**src/rtl/tdc_cfg_pkg.sv**
```systemverilog
// tdc_cfg_pkg - shared definitions for the TDC serial configuration transmitter.
//
// Contents:
//   state_e          transmitter state (IDLE, SHIFT, GAP)
//   DIV_DEFAULT      default clk300 cycles per serial bit
//   GAP_BITS_DEFAULT default idle bit periods between frames
//   frame_len()      frame length in bits for a given address/data width
//
// Build option: TDC_CFG_PARITY_EN appends one even-parity bit to every frame,
// which frame_len() accounts for.

package tdc_cfg_pkg;

    typedef enum logic [1:0] {
        ST_IDLE  = 2'd0,
        ST_SHIFT = 2'd1,
        ST_GAP   = 2'd2
    } state_e;

    localparam int unsigned DIV_DEFAULT      = 2;
    localparam int unsigned GAP_BITS_DEFAULT = 2;

    function automatic int unsigned frame_len(input int unsigned addr_w,
                                              input int unsigned data_w);
`ifdef TDC_CFG_PARITY_EN
        return addr_w + data_w + 1;
`else
        return addr_w + data_w;
`endif
    endfunction

endpackage

```
**src/rtl/tdc_cfg_bitclk.sv**
```systemverilog
// tdc_cfg_bitclk - bit-period divider for the configuration transmitter.
//
// Ports:
//   clk300   in   clock, rising edge
//   reset    in   asynchronous active-low reset
//   run      in   divider enable; the count is held at zero while low
//   bit_end  out  one-cycle pulse on the last cycle of every DIV-cycle period

module tdc_cfg_bitclk
    import tdc_cfg_pkg::*;
#(
    parameter int unsigned DIV = DIV_DEFAULT
) (
    input  logic clk300,
    input  logic reset,
    input  logic run,
    output logic bit_end
);

    localparam int unsigned CW = (DIV > 1) ? $clog2(DIV) : 1;

    logic [CW-1:0] cnt_q;
    logic [CW-1:0] cnt_d;

    // With DIV=1 the count never leaves zero, so bit_end simply follows run.
    assign bit_end = run && (cnt_q == CW'(DIV - 1));

    always_comb begin
        cnt_d = '0;
        if (run && !bit_end) begin
            cnt_d = cnt_q + 1'b1;
        end
    end

    always_ff @(posedge clk300 or negedge reset) begin
        if (!reset) begin
            cnt_q <= '0;
        end else begin
            cnt_q <= cnt_d;
        end
    end

endmodule

```
**src/rtl/tdc_cfg_ser.sv**
```systemverilog
// tdc_cfg_ser - serial configuration transmitter for one TDC channel.
//
// Takes one address/data write per valid/ready handshake and shifts it out
// MSB-first as a framed stream: rstr is high for the whole frame and rdata
// carries the bits, each held for DIV clk300 cycles. Frames are followed by
// GAP_BITS idle bit periods with rstr low.
//
// Ports:
//   clk300    in   clock, rising edge
//   reset     in   asynchronous active-low reset
//   wr_valid  in   write request present
//   wr_ready  out  write can be accepted (IDLE only)
//   wr_addr   in   register address, sampled at handshake
//   wr_data   in   register data, sampled at handshake
//   rstr      out  frame strobe
//   rdata     out  serial data, MSB first, 0 outside a frame
//   busy      out  high from handshake until the gap ends
//   done      out  one-cycle pulse on the first cycle after the last bit
//
// Build option: TDC_CFG_PARITY_EN appends an even-parity bit (XOR of all
// address and data bits) after the data LSB.

module tdc_cfg_ser
    import tdc_cfg_pkg::*;
#(
    parameter int unsigned ADDR_W   = 4,
    parameter int unsigned DATA_W   = 8,
    parameter int unsigned DIV      = DIV_DEFAULT,
    parameter int unsigned GAP_BITS = GAP_BITS_DEFAULT
) (
    input  logic              clk300,
    input  logic              reset,
    input  logic              wr_valid,
    output logic              wr_ready,
    input  logic [ADDR_W-1:0] wr_addr,
    input  logic [DATA_W-1:0] wr_data,
    output logic              rstr,
    output logic              rdata,
    output logic              busy,
    output logic              done
);

    localparam int unsigned N       = frame_len(ADDR_W, DATA_W);
    localparam int unsigned BW      = $clog2(N + 1);
    localparam int unsigned GAP_CYC = GAP_BITS * DIV;
    localparam int unsigned GW      = $clog2(GAP_CYC + 1);

    state_e        state_q, state_d;
    logic [N-1:0]  sr_q, sr_d;
    logic [BW-1:0] bit_q, bit_d;
    logic [GW-1:0] gap_q, gap_d;
    logic          rstr_q, rstr_d;
    logic          rdata_q, rdata_d;
    logic          done_q, done_d;
    logic          armed_q, armed_d;

    logic          run;
    logic          bit_end;
    logic          accept;
    logic [N-1:0]  payload;

`ifdef TDC_CFG_PARITY_EN
    assign payload = {wr_addr, wr_data, ^{wr_addr, wr_data}};
`else
    assign payload = {wr_addr, wr_data};
`endif

    assign run = (state_q == ST_SHIFT);

    tdc_cfg_bitclk #(
        .DIV (DIV)
    ) u_bitclk (
        .clk300  (clk300),
        .reset   (reset),
        .run     (run),
        .bit_end (bit_end)
    );

    // IDLE is the reset state, so wr_ready is additionally qualified by a
    // flop that clears with reset: this keeps wr_ready low while reset is
    // asserted and raises it on the first edge after release.
    assign wr_ready = armed_q && (state_q == ST_IDLE);
    assign busy     = (state_q != ST_IDLE);
    assign accept   = wr_valid && wr_ready;

    always_comb begin
        state_d = state_q;
        sr_d    = sr_q;
        bit_d   = bit_q;
        gap_d   = '0;
        done_d  = 1'b0;
        armed_d = 1'b1;

        case (state_q)
            ST_IDLE: begin
                if (accept) begin
                    state_d = ST_SHIFT;
                    sr_d    = payload;
                    bit_d   = BW'(N);
                end
            end
            ST_SHIFT: begin
                if (bit_end) begin
                    sr_d  = sr_q << 1;
                    bit_d = bit_q - 1'b1;
                    if (bit_q == BW'(1)) begin
                        state_d = ST_GAP;
                        done_d  = 1'b1;
                    end
                end
            end
            ST_GAP: begin
                if (gap_q == GW'(GAP_CYC - 1)) begin
                    state_d = ST_IDLE;
                end else begin
                    gap_d = gap_q + 1'b1;
                end
            end
            default: begin
                state_d = ST_IDLE;
            end
        endcase

        // Outputs are registered from the next state so they line up with
        // state_q: rstr is high exactly for the SHIFT cycles.
        rstr_d  = (state_d == ST_SHIFT);
        rdata_d = rstr_d && sr_d[N-1];
    end

    always_ff @(posedge clk300 or negedge reset) begin
        if (!reset) begin
            state_q <= ST_IDLE;
            sr_q    <= '0;
            bit_q   <= '0;
            gap_q   <= '0;
            rstr_q  <= 1'b0;
            rdata_q <= 1'b0;
            done_q  <= 1'b0;
            armed_q <= 1'b0;
        end else begin
            state_q <= state_d;
            sr_q    <= sr_d;
            bit_q   <= bit_d;
            gap_q   <= gap_d;
            rstr_q  <= rstr_d;
            rdata_q <= rdata_d;
            done_q  <= done_d;
            armed_q <= armed_d;
        end
    end

    assign rstr  = rstr_q;
    assign rdata = rdata_q;
    assign done  = done_q;

endmodule
```
**config.mk**
```make
export PLATFORM = asap7
export DESIGN_NAME = tdc_cfg_ser
export DESIGN_NICKNAME = d
export VERILOG_FILES = /design/src/rtl/tdc_cfg_pkg.sv /design/src/rtl/tdc_cfg_bitclk.sv /design/src/rtl/tdc_cfg_ser.sv
export SDC_FILE = /design/constraint.sdc
export NUM_CORES = 1
export LEC_CHECK = 0
export CAP_MARGIN = 20
export CORE_ASPECT_RATIO = 1.2
export CORE_UTILIZATION = 50
export CORNER = TC
export CTS_BUF_LIST = BUFx2_ASAP7_75t_R BUFx4_ASAP7_75t_R BUFx8_ASAP7_75t_R
export DETAILED_ROUTE_END_ITERATION = 10
export DONT_BUFFER_PORTS = 1
export PLACE_DENSITY = 0.8
export RECOVER_POWER = 50
export SLEW_MARGIN = 40
export SYNTH_ARGS = -nofsm -noshare
export SYNTH_HDL_FRONTEND = slang
export SYNTH_HIERARCHICAL = 1
export SYNTH_MINIMUM_KEEP_SIZE = 0
export SYNTH_SLANG_ARGS = --single-unit
```
**constraint.sdc**
```tcl
# times in ps, capacitances in fF
create_clock -name clk300 -period 360 [get_ports clk300]
set_input_delay 72 -clock clk300 [delete_from_list [all_inputs] [get_ports clk300]]
set_output_delay 72 -clock clk300 [all_outputs]
set_load 5 [all_outputs]
```
Word level (Yosys, flattened, before mapping). Index checks and enable logic that the tools add are counted.

Bits in read-only memories: 0. Memories kept: 0. Logic and storage cells: 47. Memory bits (writable): 0. Input bits: 15. Latch bits: 0. Register bits after elaboration: 26. Output and inout bits: 5.

$mul: 0. Muxes and demuxes: 17. Reduce and logical (&&, ||, !) cells: 10. Shifts and indexed selects: 0. Add/sub/neg operators: 3. Divide/modulo/power cells: 0. Equality and inequality tests: 7. Order comparisons: 0. Bitwise logic cells: 0.

Operator list (number): $mux W12 (2); $pmux W12 S2 (1); $mux W2 (4); $mux W4 (2); $pmux W4 S2 (1); $mux W3 (2); $pmux W2 S3 (1); $logic_and A1 B1 Y1 (5); $eq A2 B1 Y1 const B (2); $eq A4 B1 Y1 const B (1); $mux W1 (4); $ne A2 B2 Y1 const B (2); $reduce_bool A2 Y1 (2); $sub A4 B1 Y4 const B (1); $add A3 B1 Y3 const B (1); $eq A3 B2 Y1 const B (1); $reduce_and A3 Y1 (1); $eq A2 B2 Y1 const B (1); $logic_not A2 Y1 (1); $add A1 B1 Y1 const B (1); $logic_not A1 Y1 (1).

Depth between registers and ports, before layout. Gate-level depths: netlist of the first run.

Depth in word-level cells: 7. Mapped depth: 11. Mapped depth without buffers: 8.

Cells and area by module. The synthesis of the first run kept the hierarchy.

Modules (own cells, without submodules): tdc_cfg_ser (seq. area each 9.098 sq um, times used 1, cells each 112, area an instance 17.219 sq um); tdc_cfg_bitclk (seq. area each 0.379 sq um, times used 1, cells each 5, area an instance 0.714 sq um).

Worst setup path before layout of the first run. Ideal clock, no wire load.

Path kind: flip-flop to flip-flop. Start: register, netlist name rstr. End: register sr_q[0]. Period minus slack after synthesis: 306.5 ps. Setup slack: 53.5 ps. Data arrival time: 298.0 ps. Cell stages (with the launch flop): 12. Required time: 351.6 ps. Library setup time: 8.4 ps. Buffers on the path: 3. Cell sequence: DFFASRHQNx1 > BUFx6f > INVx4 > NAND2x2 > INVx2 > BUFx3 > AND2x4 > INVx1 > OR3x2 > AND2x4 > BUFx12f > AO22x2.

RTL lines: end signal, assigned (line tdc_cfg_ser.sv:142) `sr_q <= sr_d;`; end, declared (line tdc_cfg_ser.sv:49) `logic [N-1:0] sr_q, sr_d;`.

==> summary.md, run 1 <==
| Metric | Value |
|---|---|
| Setup Viol. Count Final | 0 |
| Final HPWL DP | 217 um |
| Routability cong. | 0.485 |
| Initial DRT Pass Iterations | 4 |
| Vias per Instance | 5.94 |
| F_max | 3180 MHz |
| Drt wl/cell | 1.48 um |
| Cell Rows | 24 |
| Crit Path Max Fanout | 15 |
| R2r endpoint | rdata |
| Yosys Warn Count | 33 |
| R2R Path Start | rstr |
| Synth Area per Inst | 0.153 um2 |
| Share of layout cells above drive strength 1 | 0.183 |
| Clock sink count | 25 |
| Post-synth top cells | DFFASRHQNx1, INVx1, AO21x1, AO32x1, AND3x1 |
| RSZ-0062 raised after global routing | no |
| Final ANT Viol Nets | 0 |
| Area Overhead vs Synth | 12.5% |
| HP Class | input pin to flop |
| Asr flop ratio synth | 1.00 |
| Clock Tree Buf Depth | 2 |
| I/O Buffers | 0 |
| TNS Setup | 0 ps |
| First-pass GRT wire length | 480 um |
| Clk_skew | 5.44 ps |
| Top-count cell post-synth | DFFASRHQNx1 |
| Worst rel slew slack | 0.679 |
| PostCTS Resize Cnt | 0 |
| Startpoint Class | flop |
| Overall Global Routing Usage | 0.0559 |
| Number of fill cells | 174 |
| Multi-input gate area | 6.56 um2 |
| Crit path DAT | 353 ps |
| Placed inst area | 19.8 um2 |
| Clock-pin slew on the worst setup and hold paths | 42 ps |
| CTS tree | done |
| P_leak | 11.8 nW |
| Sequential share of the synthesized area | 0.528 |
| H-Tree Depth | 1 |
| Max_cap viols | 0 |
| Post-CTS setup repair buffer count | 0 |
| CP required | 399 ps |
| DR iter-0 viols | 36 |
| Nets | 158 |
| Status | finished clean |
| Die ar. | 63.9 um2 |
| Area occupied by registers | 9.48 um2 |
| Crit Path Class | flop to flop |
| Ports | 20 |
| Setup slack, reg-to-reg | 46 ps |
| Vias in the first global route | 1059 |
| Die X | 7.47 um |
| CTS Hold Bufs | 1 |
| Overflow after GRT | 0 |
| Design area | 20.2 um2 |
| Pwr dens | 14700 mW/mm2 |
| Library cells used by synthesis | 32 |
| Via count | 1128 |
| Crit share post-route | 0.873 |
| Root buffer cell | BUFx2 |
| Worst Hold Path Cells | 1 |
| Top_reg_cell synth | DFFASRHQNx1 |
| Post-route DRC | 0 |
| Cells on worst reg2reg path | 8 |
| Synth area leader | DFFASRHQNx1 |
| Clock buffer count from CTS | 3 |
| Initial Util | 0.512 |
| Final Hold Viols | 0 |
| Synth top area share | 0.528 |
| Pins over their slew limit | 0 |
| Max VDD drop | 7400 uV |
| DIE HEIGHT | 8.56 um |
| Top post-synthesis cells by area | DFFASRHQNx1, AO32x1, AO21x1, INVx1, AND3x1 |
| Synthesized instance count | 117 |
| Synthesized flop and latch total | 25 |
| Largest net degree at the start of global routing | 26 |
| Final min period | 314 ps |
| Mapped Area | 17.9 um2 |
| Hold Startpoint | wr_data[0] |
| Worst slew pin tran | 103 ps |
| Worst skew pair latency | 49 ps |
| Setup crit end kind | flop |
| Ant. Diodes | 0 |
| Hold Crit Endpoint | sr_q[0] |
| Total length of routed wires | 281 um |
| Core ar. | 35.0 um2 |
## layout make-up
type,count,area share
inverters,25,0.0578
tie cells,26,0.0564
clock buffers,3,0.0108
multi-input cells,60,0.325
flip-flops and latches,25,0.470
clock inverters,1,0.00289
repair buffers,2,0.00795
well taps,48,0.0694
## through the flow
stage / instances / hold WS (ps) / util / power [mW] / setup WS, ps
after floorplan: 141 / 50.8 / - / 0.266 / 53.5
after global placement: 185 / 51.2 / 0.567 / 0.262 / 58.6
after detailed placement: 185 / 51.1 / 0.567 / 0.264 / 52.1
after CTS: 190 / 19.0 / 0.577 / 0.297 / 47.7
after global routing: 190 / 16.1 / 0.577 / 0.309 / 35.7
final: 190 / 19.4 / 0.577 / 0.297 / 45.7
## worst max-delay path, stage by stage (launching register included)
cell         delay [ps]
DFFASRHQNx1          80
INVx4                23
NAND2x2              15
INVx2                31
AND2x4               37
INVx1                14
OR3x2                45
OAI22x1              21
OA31x2               34
## metal layers
layer	part of all wire	up-vias	wire, um	GRT usage
M1	-	424	-	-
M2	0.33	623	92	0.123
M3	0.52	65	147	0.115
M4	0.10	16	29	0.0152
M5	0.039	0	11	0.0191
M6	0	0	0	0
M7	0	-	0	0
## how the worst max path moves through the flow
stage               from      end  slack [ps]
floorplan           rstr  sr_q[0]          54
global placement    rstr    rdata          59
detailed placement  rstr    rdata          52
CTS                 rstr    rdata          48
global route        rstr    rdata          36
finish              rstr    rdata          46
## cells by family (layout without fill, tap and decap cells)
kind of cell,Yosys count,in the layout,share of synthesized area
compound gates,35,35,0.221
buf+inv,30,31,0.101
flops,25,25,0.528
simple gates,24,24,0.136
other cells,2,26,0.00488
xor+xnor,1,1,0.00894
## report_power, final
| part | internal [mW] | total (mW) | switching (mW) |
|---|---|---|---|
| clock | 0.00943 | 0.0330 | 0.0236 |
| sequential | 0.110 | 0.128 | 0.0185 |
| combinational | 0.0605 | 0.135 | 0.0749 |
| total | 0.180 | 0.297 | 0.117 |
## flip-flops by register name, summed over array words and instances (netlist names)
signal and cells:
rstr 1, armed_q 1, done 1, sr_q 12, bit_q 4, state_q 1, rdata 1, gap_q 3
u_bitclk/cnt_q 1
## placed cells by master (no fill, tap or decap), drive strengths merged
cell,instances
TIEHI,26
INV,26
DFFASRHQN,25
AO21,12
AO32,11
AND3,6
AND2,6
BUF,5
NAND2,4
OR3,4
OA21,3
OAI22,2
NOR2,1
AND5,1
OAI21,1
XOR2,1
AOI211,1
AND4,1
OA31,1
OA211,1
AOI22,1
OR5,1
AOI21,1
AO22,1
Power figures use the tool's default switching activity.
==> inputs of run 2 (changes only) <==
- CORE_UTILIZATION: 50 -> 45
- PLACE_DENSITY: 0.8 -> 0.74
==> summary.md, run 2 (same netlist as run 1, synthesis figures left out) <==
| Metric | Value |
|---|---|
| DR iter-0 viols | 72 (was 36) |
| Share of layout cells above drive strength 1 | 0.183 (unchanged) |
| Max incr delay on CP | 79 ps (was 80 ps) |
| CP required | 399 ps (about the same) |
| Ports | 20 (unchanged) |
| Status | finished clean (unchanged) |
| HP Class | input pin to flop (unchanged) |
| Startpoint Class | flop (unchanged) |
| DIE HEIGHT | 8.91 um (was 8.56 um) |
| Worst rel slew slack | 0.675 (was 0.679) |
| Clock share of power | 0.113 (was 0.111) |
| Seq pwr share | 0.431 (was 0.432) |
| Overall Global Routing Usage | 0.0546 (was 0.0559) |
| First-pass GRT wire length | 472 um (was 480 um) |
| Critical path origin | rstr (unchanged) |
| Die X | 7.76 um (was 7.47 um) |
| PostCTS Resize Cnt | 0 (unchanged) |
| Die ar. | 69.2 um2 (was 63.9 um2) |
| Crit share post-route | 0.871 (was 0.873) |
| Crit Path Class | flop to flop (unchanged) |
| Crit path DAT | 352 ps (was 353 ps) |
| Biggest regs | sr_q x12, bit_q x4, gap_q x3 (unchanged) |
| Clock-pin slew on the worst setup and hold paths | 41 ps (was 42 ps) |
| Area Overhead vs Synth | 12.8% (was 12.5%) |
| Worst slew pin tran | 104 ps (was 103 ps) |
| CP Cell Sequence | INVx4, NAND2x2, INVx2, AND2x4, INVx1, OR3x2, OAI22x1, OA31x2 (unchanged) |
| RSZ-0062 raised after global routing | no (unchanged) |
| Clock Tree Buf Depth | 2 (unchanged) |
| Total length of routed wires | 294 um (was 281 um) |
| Nets | 158 (unchanged) |
| TNS Setup | 0 ps (unchanged) |
| Max FFs per register | 12 (unchanged) |
| Via count | 1130 (was 1128) |
| Combinational share of power | 0.456 (about the same) |
| Initial Util | 0.464 (was 0.512) |
| Biggest register | sr_q (unchanged) |
| Clock buffer count from CTS | 3 (unchanged) |
| Root buffer cell | BUFx2 (unchanged) |
| Core ar. | 38.6 um2 (was 35.0 um2) |
| Final Hold Viols | 0 (unchanged) |
| Vias per Instance | 5.89 (was 5.94) |
| End of the critical path | rdata (unchanged) |
| Worst skew pair latency | 50 ps (was 49 ps) |
| Switching share of total power | 0.397 (was 0.395) |
| R2R Path Start | rstr (unchanged) |
| Placed inst area | 19.9 um2 (was 19.8 um2) |
| Post-route DRC | 0 (unchanged) |
| Cells on worst reg2reg path | 8 (unchanged) |
| CTS tree | done (unchanged) |
| Initial DRT Pass Iterations | 4 (unchanged) |
| Max_cap viols | 0 (unchanged) |
| Crit Path Max Fanout | 15 (unchanged) |
| F_max | 3190 MHz (was 3180 MHz) |
| H-Tree Depth | 1 (unchanged) |
| Setup slack, reg-to-reg | 46 ps (about the same) |
| Max VDD drop | 6510 uV (was 7400 uV) |
| Largest net degree at the start of global routing | 26 (unchanged) |
| Clk_skew | 4.42 ps (was 5.44 ps) |
| Ant. Diodes | 0 (unchanged) |
| P_leak | 11.8 nW (unchanged) |
| Slowest-stage cell, CP | DFFASRHQNx1 (unchanged) |
| NetSw | 0.118 mW (was 0.117 mW) |
| Setup crit end kind | flop (unchanged) |
| Final min period | 314 ps (about the same) |
| Most frequent cells in the layout | TIEHIx1, DFFASRHQNx1, INVx1, AO21x1, AO32x1 (unchanged) |
| Drt wl/cell | 1.53 um (was 1.48 um) |
| Vias in the first global route | 1009 (was 1059) |
| Pint | 0.180 mW (about the same) |
| Final ANT Viol Nets | 0 (unchanged) |
| Commonest non-fill, non-tap cell in the layout | TIEHIx1 (unchanged) |
| R2r endpoint | rdata (unchanged) |
| Setup Viol. Count Final | 0 (unchanged) |
| Final HPWL DP | 222 um (was 217 um) |
| Overflow after GRT | 0 (unchanged) |
| Routability cong. | 0.486 (was 0.485) |
| Pins over their slew limit | 0 (unchanged) |
| Pwr dens | 14700 mW/mm2 (about the same) |
| I/O Buffers | 0 (unchanged) |
| Clock sink count | 25 (unchanged) |
| Cell Rows | 25 (was 24) |
| Design area | 20.2 um2 (about the same) |
## run 2: cell counts in the layout (fill, tap and decap cells not counted)
Identical to the previous run, type by type.
## run 2: metrics by stage
step / util / cells / hold slack, ps / total power, mW / worst slack [ps]
3_5_place_dp: 0.515 / 187 / 51.3 / 0.265 / 53.3
4_1_cts: 0.524 / 192 / 16.6 / 0.299 / 49.7
2_1_floorplan: - / 141 / 50.8 / 0.266 / 53.5
6_report: 0.524 / 192 / 17.7 / 0.298 / 46.4
5_1_grt: 0.524 / 192 / 14.2 / 0.309 / 37.5
3_3_place_gp: 0.515 / 187 / 51.4 / 0.261 / 58.7
## run 2: layout make-up
cell class              count  area (um2)
inverters                  25        1.17
repair buffers              2       0.160
tie cells                  26        1.14
clock buffers               3       0.219
clock inverters             1      0.0583
fillers                   191        18.4
well taps                  50        1.46
flip-flops and latches     25        9.48
multi-input cells          60        6.56
## run 2: power groups by stage
stage / sequential (mW) / combinational, mW / clock, mW
2_1_floorplan: 0.128 / 0.138 / 0
3_3_place_gp: 0.131 / 0.131 / 0
3_5_place_dp: 0.131 / 0.133 / 0
4_1_cts: 0.128 / 0.135 / 0.0349
5_1_grt: 0.130 / 0.142 / 0.0369
6_report: 0.128 / 0.136 / 0.0337
## run 2: worst min-delay path by stage
stage	slack, ps	cells after the start	endpoint	start
finish	18	1	sr_q[0]	wr_data[0]
global route	14	1	sr_q[0]	wr_data[0]
CTS	17	1	sr_q[0]	wr_data[0]
detailed placement	51	0	gap_q[2]	reset
global placement	51	0	gap_q[1]	reset
floorplan	51	0	armed_q	reset
## run 2: layer usage
metal | up-vias | GRT usage | wire, um
M4 | 18 | 0.0146 | 28
M5 | 0 | 0.0237 | 14
M7 | - | 0 | 0
M3 | 72 | 0.108 | 146
M6 | 0 | 0 | 0
M2 | 616 | 0.120 | 105
M1 | 424 | - | -
## run 2: critical path: cells and delay by family, from the launching register on
| kind | cells | cell delay [ps] |
|---|---|---|
| DFF | 1 | 79 |
| and+or+nand+nor | 3 | 97 |
| AOI/OAI and AO/OA | 2 | 54 |
| buffers and inverters | 3 | 68 |
## run 2: timing repair
action,CTS,global route
endpoints found under the setup margin,0,0
setup buffers,0,0
endpoints found under the hold margin,25,0
hold buffers,1,0
==> inputs of run 3 (changes only) <==
- clock period: 360 -> 320 ps (I/O delays scaled with it)
==> summary.md, run 3 (same netlist as run 1, synthesis figures left out) <==
| Metric | Value |
|---|---|
| Setup Viol. Count Final | 0 (unchanged) |
| Max_cap viols | 0 (unchanged) |
| Post-route DRC | 0 (unchanged) |
| Max VDD drop | 7150 uV (was 6510 uV) |
| Area Overhead vs Synth | 13.7% (was 12.8%) |
| Pwr dens | 16600 mW/mm2 (was 14700 mW/mm2) |
| Seq pwr share | 0.427 (was 0.431) |
| TNS Setup | 0 ps (unchanged) |
| Final min period | 293 ps |
| Crit share post-route | 0.915 |
| Die ar. | 69.2 um2 (unchanged) |
| Final ANT Viol Nets | 0 (unchanged) |
| First-pass GRT wire length | 492 um (was 472 um) |
| Top Usage Layer GRT | M2 (unchanged) |
| Status | finished clean (unchanged) |
| Ports | 20 (unchanged) |
| Final Total Pwr | 0.338 mW (was 0.298 mW) |
| Initial DRT Pass Iterations | 2 (was 4) |
| Clk_skew | 4.50 ps (was 4.42 ps) |
| Commonest non-fill, non-tap cell in the layout | TIEHIx1 (unchanged) |
| Biggest register | sr_q (unchanged) |
| Combinational share of power | 0.461 (was 0.456) |
| Multi-input gate area | 6.56 um2 (unchanged) |
| Initial Util | 0.464 (unchanged) |
| Overflow after GRT | 0 (unchanged) |
| Pins over their slew limit | 0 (unchanged) |
| Cell Rows | 25 (unchanged) |
| Grt M2 use | 0.123 (was 0.120) |
| Via count | 1130 (unchanged) |
| Ant. Diodes | 0 (unchanged) |
| DR iter-0 viols | 36 (was 72) |
| Total length of routed wires | 298 um (was 294 um) |
| CP required | 256 ps (was 399 ps) |
| Crit Path Class | flop to output port (was flop to flop) |
| Most frequent cells in the layout | TIEHIx1, DFFASRHQNx1, INVx1, AO21x1, AO32x1 (unchanged) |
| Core ar. | 38.6 um2 (unchanged) |
| H-Tree Depth | 1 (unchanged) |
| Area occupied by registers | 9.48 um2 (unchanged) |
| CTS tree | done (unchanged) |
| M4 Use GR | 0.0207 (was 0.0146) |
| HP Class | input pin to flop (unchanged) |
| Routability cong. | 0.496 (was 0.486) |
| Final Hold Viols | 0 (unchanged) |
| GR Layer Usage M3 | 0.113 (was 0.108) |
| Biggest regs | sr_q x12, bit_q x4, gap_q x3 (unchanged) |
| PostCTS Resize Cnt | 0 (unchanged) |
| Die X | 7.76 um (unchanged) |
| Clock buffer count from CTS | 3 (unchanged) |
| Root buffer cell | BUFx2 (unchanged) |
| RSZ-0062 raised after global routing | no (unchanged) |
| Vias per Instance | 5.82 (was 5.89) |
| Switching share of total power | 0.397 (about the same) |
| Largest net degree at the start of global routing | 26 (unchanged) |
| Worst slew pin tran | 107 ps (was 104 ps) |
| Crit path DAT | 229 ps (was 352 ps) |
| Clock sink count | 25 (unchanged) |
| Number of fill cells | 181 (was 191) |
| Clock-pin slew on the worst setup and hold paths | 42 ps (was 41 ps) |
| Worst rel slew slack | 0.665 (was 0.675) |
| NetSw | 0.134 mW (was 0.118 mW) |
| F_max | 3410 MHz |
| Drt wl/cell | 1.54 um (was 1.53 um) |
| Pint | 0.204 mW (was 0.180 mW) |
| Setup crit end kind | output port (was flop) |
| Startpoint Class | flop (unchanged) |
| Overall Global Routing Usage | 0.0576 (was 0.0546) |
| P_leak | 12.1 nW (was 11.8 nW) |
| Clock Tree Buf Depth | 2 (unchanged) |
| Nets | 160 (was 158) |
| I/O Buffers | 0 (unchanged) |
| DIE HEIGHT | 8.91 um (unchanged) |
| Crit Path Max Fanout | 5 (was 15) |
| Max FFs per register | 12 (unchanged) |
| Final HPWL DP | 228 um (was 222 um) |
| Share of layout cells above drive strength 1 | 0.194 (was 0.183) |
| Vias in the first global route | 1078 (was 1009) |
| Clock share of power | 0.112 (was 0.113) |
| Post-CTS setup repair buffer count | 0 (unchanged) |
| Worst skew pair latency | 50 ps (about the same) |
-- run 3: cell count changes in the layout (fill, tap and decap cells not counted), sizes merged --
| cell | previous run | this run |
|---|---|---|
| BUF | 5 | 7 |
-- run 3: what timing repair did --
item / 4_1_cts / 5_1_grt
hold buffers: 1 / 0
endpoints found under the hold margin: 25 / 0
endpoints found under the setup margin: 0 / 0
-- run 3: through the flow --
stage / cell area [um2] / hold WS, ps / worst slack, ps / util / std cells
6_report: 20.4 / 10.0 / 27.1 / 0.528 / 194
5_1_grt: 20.4 / 5.78 / 19.6 / 0.528 / 194
4_1_cts: 20.4 / 8.84 / 26.6 / 0.528 / 194
3_5_place_dp: 20.1 / 43.4 / 41.4 / 0.519 / 189
3_3_place_gp: 20.1 / 43.5 / 46.2 / 0.519 / 189
2_1_floorplan: 19.0 / 42.8 / 13.5 / - / 141
-- run 3: power groups by stage --
stage / Clock [mW] / Combinational (mW) / Sequential (mW)
floorplan: 0 / 0.156 / 0.144
global placement: 0 / 0.150 / 0.147
detailed placement: 0 / 0.153 / 0.148
CTS: 0.0386 / 0.155 / 0.144
global route: 0.0411 / 0.164 / 0.146
finish: 0.0380 / 0.156 / 0.144
-- run 3: final timing paths --
check	from	slack (ps)	cells past startpoint	endpoint
worst min-delay path	wr_data[0]	10	1	sr_q[0]
max in group asynchronous	reset	270	1	sr_q[11]
worst min register to register	bit_q[3]	59	1	bit_q[3]
min in group asynchronous	reset	22	1	bit_q[2]
worst max-delay path	state_q[1]	27	3	wr_ready
worst max register to register	rstr	33	8	rdata
-- run 3: worst max-delay path, stage by stage (launching register included) --
cell and delay, ps:
DFFASRHQNx1 79, BUFx2 37, NAND2x2 27, NOR2x1 35
-- run 3: final cells by class --
class / instances / share of cell area
Inverter: 25 / 0.0572
Sequential cell: 25 / 0.465
Multi-Input combinational cell: 60 / 0.322
Tap cell: 50 / 0.0715
Tie cell: 26 / 0.0558
Clock buffer: 3 / 0.0107
Timing Repair Buffer: 4 / 0.0157
Clock inverter: 1 / 0.00286
-- run 3: layer usage --
metal  routed length (um)  vias up
M1                      -      428
M2                    104      621
M3                    150       64
M4                     29       17
M5                     14        0
M6                      0        0
M7                      0        -
